==> config.mk <==
export PLATFORM = ihp-sg13g2
export DESIGN_NAME = lstm_step_sequencer_flat
export DESIGN_NICKNAME = d
export VERILOG_FILES = /design/src/rtl/lstm_step_sequencer_pkg.sv /design/src/rtl/lstm_step_sequencer_if.sv /design/src/rtl/lstm_step_sequencer_watchdog.sv /design/src/rtl/lstm_step_sequencer.sv /design/src/flat_wrapper.sv
export SDC_FILE = /design/constraint.sdc
export NUM_CORES = 1
export LEC_CHECK = 0
export ABC_AREA = 1
export BUFFER_PORTS_ARGS = -buffer_cell sg13g2_buf_4
export CORE_MARGIN = 24
export CORE_UTILIZATION = 59
export CTS_BUF_LIST = sg13g2_buf_8
export DETAILED_ROUTE_END_ITERATION = 10
export PLACE_DENSITY_LB_ADDON = 0.3
export SLEW_MARGIN = 20
export SYNTH_ARGS = -nofsm -noshare
export SYNTH_HDL_FRONTEND = slang
export SYNTH_SLANG_ARGS = --single-unit
==> constraint.sdc <==
create_clock -name clk -period 1.55 [get_ports clk]
set_input_delay 0.155 -clock clk [delete_from_list [all_inputs] [get_ports clk]]
set_output_delay 0.155 -clock clk [all_outputs]
set_load 0.01 [all_outputs]
==> src/rtl/lstm_step_sequencer_pkg.sv <==
// rtl/lstm_step_sequencer_pkg.sv - shared states, phase codes and phase-length constants for the LSTM step sequencer
package lstm_ctrl_pkg;

  typedef enum logic [2:0] {
    S_IDLE,
    S_G_START,
    S_G_WAIT,
    S_N_START,
    S_N_WAIT,
    S_FIN,
    S_ERROR
  } seq_state_e;

  localparam logic [1:0] PH_IDLE = 2'd0;
  localparam logic [1:0] PH_GATE = 2'd1;
  localparam logic [1:0] PH_NET  = 2'd2;
  localparam logic [1:0] PH_ERR  = 2'd3;

  // Nominal generator phase lengths; the watchdog limit must cover the longer one.
  localparam int GATE_PHASE_LEN = 1536;
  localparam int NET_PHASE_LEN  = 390;

  // True when a watchdog limit covers both phases and fits in the counter.
  function automatic bit tmo_limit_ok(input int limit, input int width);
    return (limit >= GATE_PHASE_LEN) && (limit >= NET_PHASE_LEN) &&
           (limit < (1 << width));
  endfunction

  // Host-visible phase code for a sequencer state; FIN reports idle.
  function automatic logic [1:0] phase_of(input seq_state_e s);
    case (s)
      S_G_START, S_G_WAIT: return PH_GATE;
      S_N_START, S_N_WAIT: return PH_NET;
      S_ERROR:             return PH_ERR;
      default:             return PH_IDLE;
    endcase
  endfunction

endpackage

==> src/rtl/lstm_step_sequencer_if.sv <==
// rtl/lstm_step_sequencer_if.sv - host and generator handshake bundle for the step sequencer
interface lstm_step_sequencer_if #(
  parameter int STEP_W = 8
);
  logic              run;
  logic              abort;
  logic [STEP_W-1:0] num_steps;
  logic              memory_gate_done;
  logic              memory_net_done;
  logic              start_gate;
  logic              start_net;
  logic              busy;
  logic [1:0]        phase;
  logic [STEP_W-1:0] step_idx;
  logic              done;
  logic              err;

  // Sequencer side.
  modport master (
    input  run, abort, num_steps, memory_gate_done, memory_net_done,
    output start_gate, start_net, busy, phase, step_idx, done, err
  );

  // Host and generator side.
  modport slave (
    output run, abort, num_steps, memory_gate_done, memory_net_done,
    input  start_gate, start_net, busy, phase, step_idx, done, err
  );
endinterface

==> src/rtl/lstm_step_sequencer_watchdog.sv <==
// rtl/lstm_step_sequencer_watchdog.sv - saturating per-phase wait counter with expiry flag
import lstm_ctrl_pkg::*;

module phase_watchdog #(
  parameter int TMO_W     = 12,
  parameter int TMO_LIMIT = 2047
) (
  input  logic clk,
  input  logic rst,
  input  logic clear,
  input  logic enable,
  output logic expired
);
  localparam logic [TMO_W-1:0] LIMIT = TMO_W'(TMO_LIMIT);

  logic [TMO_W-1:0] count;

  // Count wait cycles, parking at the limit so the counter never wraps.
  always_ff @(posedge clk) begin
    if (rst || clear) begin
      count <= '0;
    end else if (enable && (count != LIMIT)) begin
      count <= count + TMO_W'(1);
    end
  end

  assign expired = (count == LIMIT);
endmodule

==> src/rtl/lstm_step_sequencer.sv <==
// rtl/lstm_step_sequencer.sv - per-timestep gate/net phase scheduler with watchdog and abort
import lstm_ctrl_pkg::*;

module lstm_step_sequencer #(
  parameter int STEP_W    = 8,
  parameter int TMO_W     = 12,
  parameter int TMO_LIMIT = 2047
) (
  input logic                  clk,
  input logic                  rst,
  lstm_step_sequencer_if.master bus
);
  if (!tmo_limit_ok(TMO_LIMIT, TMO_W)) begin : g_bad_tmo_limit
    $error("TMO_LIMIT must cover the gate phase and fit in TMO_W bits");
  end

  seq_state_e        state;
  logic [STEP_W-1:0] steps_latched;
  logic [STEP_W-1:0] step_q;
  logic              err_q;
  logic              in_wait;
  logic              wd_expired;

  assign in_wait = (state == S_G_WAIT) || (state == S_N_WAIT);

  phase_watchdog #(
    .TMO_W    (TMO_W),
    .TMO_LIMIT(TMO_LIMIT)
  ) u_watchdog (
    .clk    (clk),
    .rst    (rst),
    .clear  (!in_wait),
    .enable (in_wait),
    .expired(wd_expired)
  );

  // Sequencer FSM: abort beats everything, done inputs beat watchdog expiry.
  always_ff @(posedge clk) begin
    if (rst) begin
      state         <= S_IDLE;
      steps_latched <= '0;
      step_q        <= '0;
      err_q         <= 1'b0;
    end else if (bus.abort) begin
      state <= S_IDLE;
    end else begin
      case (state)
        S_IDLE, S_ERROR: begin
          if (bus.run) begin
            steps_latched <= bus.num_steps;
            step_q        <= '0;
            err_q         <= 1'b0;
            state         <= (bus.num_steps == '0) ? S_FIN : S_G_START;
          end
        end
        S_G_START: state <= S_G_WAIT;
        S_G_WAIT: begin
          if (bus.memory_gate_done) begin
            state <= S_N_START;
          end else if (wd_expired) begin
            state <= S_ERROR;
            err_q <= 1'b1;
          end
        end
        S_N_START: state <= S_N_WAIT;
        S_N_WAIT: begin
          if (bus.memory_net_done) begin
            if (step_q == steps_latched - STEP_W'(1)) begin
              state <= S_FIN;
            end else begin
              step_q <= step_q + STEP_W'(1);
              state  <= S_G_START;
            end
          end else if (wd_expired) begin
            state <= S_ERROR;
            err_q <= 1'b1;
          end
        end
        S_FIN:   state <= S_IDLE;
        default: state <= S_IDLE;
      endcase
    end
  end

  assign bus.start_gate = (state == S_G_START);
  assign bus.start_net  = (state == S_N_START);
  assign bus.done       = (state == S_FIN);
  assign bus.busy       = (state != S_IDLE) && (state != S_ERROR);
  assign bus.phase      = phase_of(state);
  assign bus.step_idx   = step_q;
  assign bus.err        = err_q;
endmodule

==> src/flat_wrapper.sv <==
// flat-port wrapper written by rule: the top's interface ports become plain ports
module lstm_step_sequencer_flat 
#(
  parameter int STEP_W    = 8,
  parameter int TMO_W     = 12,
  parameter int TMO_LIMIT = 2047
)
  (clk, rst, bus_run, bus_abort, bus_num_steps, bus_memory_gate_done, bus_memory_net_done, bus_start_gate, bus_start_net, bus_busy, bus_phase, bus_step_idx, bus_done, bus_err);
  lstm_step_sequencer_if #(.STEP_W(STEP_W)) bus_i ();
  input logic clk;
  input logic rst;
  input wire logic [$bits(bus_i.run)-1:0] bus_run;
  input wire logic [$bits(bus_i.abort)-1:0] bus_abort;
  input wire logic [$bits(bus_i.num_steps)-1:0] bus_num_steps;
  input wire logic [$bits(bus_i.memory_gate_done)-1:0] bus_memory_gate_done;
  input wire logic [$bits(bus_i.memory_net_done)-1:0] bus_memory_net_done;
  output wire logic [$bits(bus_i.start_gate)-1:0] bus_start_gate;
  output wire logic [$bits(bus_i.start_net)-1:0] bus_start_net;
  output wire logic [$bits(bus_i.busy)-1:0] bus_busy;
  output wire logic [$bits(bus_i.phase)-1:0] bus_phase;
  output wire logic [$bits(bus_i.step_idx)-1:0] bus_step_idx;
  output wire logic [$bits(bus_i.done)-1:0] bus_done;
  output wire logic [$bits(bus_i.err)-1:0] bus_err;
  assign bus_i.run = bus_run;
  assign bus_i.abort = bus_abort;
  assign bus_i.num_steps = bus_num_steps;
  assign bus_i.memory_gate_done = bus_memory_gate_done;
  assign bus_i.memory_net_done = bus_memory_net_done;
  assign bus_start_gate = bus_i.start_gate;
  assign bus_start_net = bus_i.start_net;
  assign bus_busy = bus_i.busy;
  assign bus_phase = bus_i.phase;
  assign bus_step_idx = bus_i.step_idx;
  assign bus_done = bus_i.done;
  assign bus_err = bus_i.err;
  lstm_step_sequencer #(.STEP_W(STEP_W), .TMO_W(TMO_W), .TMO_LIMIT(TMO_LIMIT)) u_core (.clk(clk), .rst(rst), .bus(bus_i));
endmodule
==> results_tabular.tex, run 1 <==
\begin{tabular}{lr}
\hline
Metric & Value \\
\hline
\multicolumn{2}{l}{\textbf{Cells and area}} \\
Number of inserted filler cells in the final layout & 206 \\
Final instance count without filler cells & 367 \\
Final \#Nets & 383 \\
Final core utilization & 84.1\% \\
Finished layout cell area & 4670 sq um \\
Antenna cell count & 0 \\
Most common cell after layout, fill and taps aside & nand2\_1 \\
Commonest non-fill, non-tap cells in the layout & nand2\_1, buf\_1, inv\_1, tiehi, buf\_4 \\
Share of cells above drive strength 1 & 18.5\% \\
Area delta synth->final & 32.4\% \\
\multicolumn{2}{l}{\textbf{Route}} \\
Total wire length after detailed routing & 7450 um \\
Count of routing violations after the opening detailed-route iteration & 116 \\
Vias after detailed routing & 2080 \\
Routed length on Metal4 & 451 um \\
Initial DRT Pass Iterations & 4 \\
Number of vias per cell & 5.67 \\
Antenna violation net count after detailed routing & 0 \\
Metal2 routed wirelength after detailed routing & 3890 um \\
Metal3 Wirelength & 3100 um \\
Mean routed wirelength per cell & 20.3 um \\
Post-route DRC violation count & 0 \\
\multicolumn{2}{l}{\textbf{Critical path}} \\
Kind of launch point of the worst setup path & flop \\
Crit path max fanout & 3 \\
Buffers \& Inverters on Critical Path & 7 \\
Worst stage delay on the critical path & 0.18 ns \\
Cell with the largest stage delay on the worst path & dfrbpq\_2 \\
Worst endpoint required time & 1.60 ns \\
Worst Path Arrival & 1.52 ns \\
CP endpoint kind & flop \\
Most frequent CP cell & buf\_1 \\
Cell Chain, Critical Path & nand3\_1 > nor2\_2 > nand2\_2 > nor2b\_2 > nand2\_2 > nor2b\_2 > nand2\_2 > buf\_1 > buf\_1 > buf\_1 > buf\_1 > buf\_1 > buf\_1 > buf\_1 > o21ai\_1 > nor2\_1 \\
Top delay family on crit path & simple AND/OR/NAND/NOR gates \\
Critical path start-end classification & reg -> reg \\
\multicolumn{2}{l}{\textbf{Synth}} \\
Register area share after synthesis & 44.4\% \\
Netlist area before placement & 3530 sq um \\
Area fraction in and, or, nand and nor cells after synthesis & 34.2\% \\
Post-Syn Area per Cell & 13.4 sq um \\
Cell types occupying the most area after synthesis & dfrbpq\_1, nand2\_1, nor2\_1, a21oi\_1, inv\_1 \\
Area share of xor/xnor cells in the synthesized design & 3.29\% \\
Count of cell types in the netlist & 28 \\
Complex-gate fraction of the synthesized area & 11.4\% \\
Post-synthesis register bit count & 32 \\
Portion of synthesized cell area occupied by the leading cell type & 44.4\% \\
Largest family of logic cells by synthesized area & simple AND/OR/NAND/NOR gates \\
Gate count after technology mapping & 263 \\
Number of warnings reported in the yosys synthesis log & 1 \\
Area leader, netlist & dfrbpq\_1 \\
Proportion of synthesized area in mux cells & 0\% \\
\multicolumn{2}{l}{\textbf{GRT}} \\
Global-route wire length before repair & 10700 um \\
Number of global-route vias before repair & 1836 \\
Antenna violations before repair & 0 \\
Pin count of the biggest net entering global routing & 9 \\
Overall fraction of global-route tracks in use & 5.98\% \\
Leftover overflow at the end of global routing & 0 \\
\multicolumn{2}{l}{\textbf{Die}} \\
Area enclosed by the die boundary & 15700 sq um \\
Horizontal extent of the die & 125 um \\
Placeable core region & 5550 sq um \\
Total number of placement rows & 19 \\
Initial core utilization & 63.6\% \\
Number of top-level pins & 29 \\
Chip height & 125 um \\
Num tapcells & 0 \\
\multicolumn{2}{l}{\textbf{STA}} \\
Relative slew margins & 91.4\% \\
Final setup fails & 0 \\
Final hold violation count & 0 \\
Worst Max-Slew Pin Slew & 0.217 ns \\
Shortest clock period the worst path allows after layout & 1.47 ns \\
Maximum achievable frequency & 680 MHz \\
Period utilization & 94.9\% \\
Final count of pins violating max slew & 0 \\
Worst-case clock skew & 0.00209 ns \\
Max-fanout violation count & 0 \\
\multicolumn{2}{l}{\textbf{Clock tree}} \\
TritonCTS buffer count & 9 \\
CTS hold repair buffers & 0 \\
Worst-case clock buffer depth & 2 \\
TritonCTS clock tree & done \\
Clk Latency, worst-skew pair & 0.17 ns \\
Root Buffer & buf\_8 \\
Register clock-pin slew on the reported worst setup and hold paths & 0.02 ns \\
TritonCTS Sinks & 32 \\
Number of levels in the clock H-tree & 3 \\
\multicolumn{2}{l}{\textbf{Job}} \\
Max\_cap viols & 0 \\
\multicolumn{2}{l}{\textbf{Placement}} \\
GP Congestion & 0.524 \\
Cell Count Post-Placement & 331 \\
Placed wire-length estimate & 5260 um \\
Placed Area & 4210 sq um \\
Number of buffer cells added on primary ports & 28 \\
\multicolumn{2}{l}{\textbf{Min path}} \\
Worst min-delay path category & in -> reg \\
\multicolumn{2}{l}{\textbf{Power}} \\
Pleak & 0.0896 uW \\
Total power & 2160 uW \\
Peak supply drop & 7440 uV \\
Power Dens Cells & 464 nW/um\^{}2 \\
\multicolumn{2}{l}{\textbf{Run status}} \\
Status & finished clean \\
\hline
\end{tabular}
## power by group
| group | internal, uW | total, uW | switching (uW) |
|---|---|---|---|
| registers | 1180 | 1200 | 24.8 |
| logic | 132 | 313 | 180 |
| clock network | 425 | 651 | 226 |
| total | 1730 | 2160 | 431 |
## layout make-up
| cell class | instances | area, sq um | share of cell area [%] |
|---|---|---|---|
| multi-input combinational | 192 | 1740 | 37.3 |
| sequential | 32 | 1570 | 33.7 |
| timing repair buffer | 68 | 717 | 15.4 |
| tie | 32 | 232 | 4.97 |
| clock buffer | 9 | 212 | 4.55 |
| inverter | 34 | 192 | 4.12 |
## repair_timing
action | in CTS | in global routing
pin swaps | 1 | 9
setup buffers | 2 | 25
endpoints found under the setup margin | 3 | 30
resized for setup | 0 | 14
## synth_stat cells (all sizes together)
| master | count |
|---|---|
| nand4 | 9 |
| inv | 34 |
| nor3 | 9 |
| and3 | 1 |
| tiehi | 1 |
| o21ai | 16 |
| xnor2 | 7 |
| dfrbpq | 32 |
| nand3b | 1 |
| nor2 | 39 |
| a21o | 3 |
| a21oi | 24 |
| or2 | 1 |
| buf | 4 |
| nand2 | 49 |
| xor2 | 1 |
| nor2b | 7 |
| nor4 | 2 |
| nand3 | 15 |
| nand2b | 8 |
## final timing paths
path	to	depth (start not counted)	from	slack [ns]
worst max-delay path	u_core.u_watchdog.count[8]	16	u_core.u_watchdog.count[2]	0.08
worst min-delay path	u_core.bus.step_idx[1]	2	rst	0.15
worst max register to register	u_core.u_watchdog.count[8]	16	u_core.u_watchdog.count[2]	0.08
worst min register to register	u_core.u_watchdog.count[11]	2	u_core.u_watchdog.count[11]	0.29
## per-stage QoR
step	setup TNS, ns	setup WS (ns)	hold slack (ns)
finish	0	0.0794	0.147
detailed placement	-0.00511	-0.00511	0.273
floorplan	0	0.231	0.208
global route	-0.0499	-0.0173	0.140
CTS	0	0.0296	0.140
global placement	0	0.0720	0.271
## cell families (layout without fill, tap and decap cells)
group | after synthesis | in the layout
compound gates | 43 | 43
xor+xnor | 8 | 8
buf+inv | 38 | 111
flops | 32 | 32
other cells | 1 | 32
simple gates | 141 | 141
## registers in the layout (all words and copies together) (netlist names)
name	cells
u_core.bus.step_idx	8
u_core.u_watchdog.count	12
u_core.bus.err	1
u_core.state	3
u_core.steps_latched	8
## worst register-to-register path, stage delays in order, from the launching register on
cell and delay (ns):
dfrbpq_2 0.18, nand3_1 0.12, nor2_2 0.09, nand2_2 0.07
nor2b_2 0.08, nand2_2 0.06, nor2b_2 0.06, nand2_2 0.07
buf_1 0.08, buf_1 0.07, buf_1 0.07, buf_1 0.06
buf_1 0.07, buf_1 0.06, buf_1 0.06, o21ai_1 0.09
nor2_1 0.05
## metal layers
layer   vias to the layer above  share of wire (%)  global-route usage, %
Metal1                     1062                  -                      -
Metal2                      911                 52                   15.4
Metal3                      105                 42                   9.23
Metal4                        2                6.1                      0
Metal5                        -              0.027                      0
Note: power is estimated with default switching activity, not from simulation.
==> run 2: changes to the inputs <==
- PLACE_DENSITY: not set -> 0.83
- PLACE_DENSITY_LB_ADDON: 0.3 -> not set
==> results_tabular.tex, run 2 (synthesis gave the netlist of run 1 again) <==
\begin{tabular}{lr}
\hline
Metric & Value \\
\hline
\multicolumn{2}{l}{\textbf{Die}} \\
Area enclosed by the die boundary & 15700 sq um \\
Number of top-level pins & 29 \\
Chip height & 125 um \\
Num tapcells & 0 \\
Total number of placement rows & 19 \\
Initial core utilization & 63.6\% \\
Placeable core region & 5550 sq um \\
Horizontal extent of the die & 125 um \\
\multicolumn{2}{l}{\textbf{Run status}} \\
Status & finished clean \\
\multicolumn{2}{l}{\textbf{STA}} \\
Maximum achievable frequency & 652 MHz \\
Shortest clock period the worst path allows after layout & 1.53 ns \\
Final count of pins violating max slew & 0 \\
Setup TNS & 0 ns \\
Final setup fails & 0 \\
Period utilization & 98.9\% \\
Max-fanout violation count & 0 \\
Final hold violation count & 0 \\
RSZ-0062 raised after global routing & true \\
Worst-case clock skew & 0.00443 ns \\
Relative slew margins & 92.1\% \\
Worst Max-Slew Pin Slew & 0.198 ns \\
\multicolumn{2}{l}{\textbf{GRT}} \\
Overall fraction of global-route tracks in use & 6.02\% \\
Antenna violations before repair & 0 \\
Leftover overflow at the end of global routing & 0 \\
Number of global-route vias before repair & 1844 \\
Pin count of the biggest net entering global routing & 9 \\
Global-route wire length before repair & 10600 um \\
\multicolumn{2}{l}{\textbf{Clock tree}} \\
Register clock-pin slew on the reported worst setup and hold paths & 0.03 ns \\
Root Buffer & buf\_8 \\
CTS hold repair buffers & 0 \\
TritonCTS clock tree & done \\
Worst-case clock buffer depth & 2 \\
Clk Latency, worst-skew pair & 0.17 ns \\
TritonCTS Sinks & 32 \\
TritonCTS buffer count & 9 \\
Number of levels in the clock H-tree & 3 \\
\multicolumn{2}{l}{\textbf{Cells and area}} \\
Share of cells above drive strength 1 & 21.8\% \\
Area delta synth->final & 30.9\% \\
Most common cell after layout, fill and taps aside & nand2\_1 \\
Register ranked first by flip-flop count & u\_core.u\_watchdog.count \\
Antenna cell count & 0 \\
Final core utilization & 83.2\% \\
Commonest non-fill, non-tap cells in the layout & nand2\_1, tiehi, inv\_1, nor2\_1, buf\_4 \\
Final \#Nets & 369 \\
Number of flip-flops in the largest register & 12 \\
\multicolumn{2}{l}{\textbf{Power}} \\
Internal power & 1740 uW \\
Share of total power in the clock network & 29.9\% \\
Power Dens Cells & 472 nW/um\^{}2 \\
Sequential cell fraction of total power & 55.3\% \\
Switch share & 19.8\% \\
Combinational share of power & 14.8\% \\
Peak supply drop & 7720 uV \\
Pleak & 0.0874 uW \\
Net Sw Power & 432 uW \\
\multicolumn{2}{l}{\textbf{Route}} \\
Vias after detailed routing & 1926 \\
Highest routed metal layer & Metal5 \\
Antenna violation net count after detailed routing & 0 \\
Mean routed wirelength per cell & 20.5 um \\
Count of routing violations after the opening detailed-route iteration & 198 \\
Number of vias per cell & 5.46 \\
Metal3 Wirelength & 2990 um \\
Post-route DRC violation count & 0 \\
Routed length on Metal4 & 434 um \\
Metal2 routed wirelength after detailed routing & 3770 um \\
Total wire length after detailed routing & 7220 um \\
Initial DRT Pass Iterations & 5 \\
\multicolumn{2}{l}{\textbf{Critical path}} \\
Critical path start-end classification & reg -> reg \\
Logic depth of the worst register-to-register path & 12 \\
Crit path max fanout & 8 \\
Setup crit start & u\_core.u\_watchdog.count[2] \\
Worst Path Arrival & 1.55 ns \\
Worst endpoint required time & 1.57 ns \\
Worst setup slack for register-to-register paths & 0.02 ns \\
CP endpoint kind & flop \\
Kind of launch point of the worst setup path & flop \\
Beginning of the worst register-to-register path & u\_core.u\_watchdog.count[2] \\
Critical R2R Capture & u\_core.u\_watchdog.count[6] \\
\multicolumn{2}{l}{\textbf{Job}} \\
Max\_cap viols & 0 \\
\multicolumn{2}{l}{\textbf{Placement}} \\
Number of buffer cells added on primary ports & 28 \\
GP Congestion & 0.527 \\
Placed wire-length estimate & 5260 um \\
\multicolumn{2}{l}{\textbf{Min path}} \\
Worst Hold End & u\_core.bus.step\_idx[7] \\
Worst min-delay path category & in -> reg \\
Count of cells along the worst hold path & 2 \\
Worst Min Path Start & rst \\
\hline
\end{tabular}
run 2: changes by cell type in the layout (fill, tap and decap cells not counted), moves of 2 or more:
cell     change
nand2_1      -3
a21oi_1      -3
buf_2        +2
nor2_1       +2
a21oi_2      +3
buf_1       -17
nor2_2       -2
nand2_2      +3
run 2: layout make-up:
type | instances | area [sq um]
Timing Repair Buffer | 54 | 635
Inverter | 34 | 194
Tie cell | 32 | 232
Multi-Input combinational cell | 192 | 1770
Clock buffer | 9 | 212
Fill cell | 235 | 934
Sequential cell | 32 | 1570
run 2: layer usage:
metal / GRT usage, % / vias to the layer above
Metal1: - / 1027
Metal2: 15.5 / 816
Metal3: 9.25 / 79
Metal4: 0.118 / 4
Metal5: 0 / -
run 2: worst max-delay path, stage by stage (launching register included):
cell	delay, ns
dfrbpq_1	0.19
nand3_1	0.13
nor2_2	0.10
nand2_2	0.08
nor2b_2	0.09
nand2_2	0.08
nor2b_2	0.08
nand2_2	0.08
nor2b_2	0.08
nand3_1	0.12
nand2b_2	0.13
nor2_1	0.09
nor3_1	0.15
run 2: power by group through the flow:
stage	clock, uW	sequential [uW]	combinational, uW
finish	650	1200	323
global route	693	1210	356
CTS	661	1200	291
detailed placement	0	1210	289
global placement	0	1210	282
floorplan	0	1210	186
run 2: repair_timing:
item | in CTS | in global routing
resized for setup | 0 | 22
endpoints found under the setup margin | 0 | 26
setup buffers | 0 | 15
run 2: worst max-delay path by stage:
stage | endpoint
finish | u_core.u_watchdog.count[6]
CTS | u_core.u_watchdog.count[3]
detailed placement | u_core.u_watchdog.count[3]
global placement | u_core.u_watchdog.count[3]
global route | u_core.u_watchdog.count[6]
floorplan | u_core.steps_latched[6]
run 2: stage by stage:
| step | hold slack (ns) | setup slack [ns] | std cells | cell area, sq um | total power, uW |
|---|---|---|---|---|---|
| 2_1_floorplan | 0.208 | 0.231 | 294 | 3750 | 1390 |
| 3_3_place_gp | 0.273 | 0.0789 | 329 | 4200 | 1490 |
| 3_5_place_dp | 0.272 | 0.0395 | 329 | 4200 | 1500 |
| 4_1_cts | 0.138 | 0.0309 | 338 | 4420 | 2150 |
| 5_1_grt | 0.136 | -0.155 | 353 | 4620 | 2260 |
| 6_report | 0.141 | 0.0169 | 353 | 4620 | 2180 |
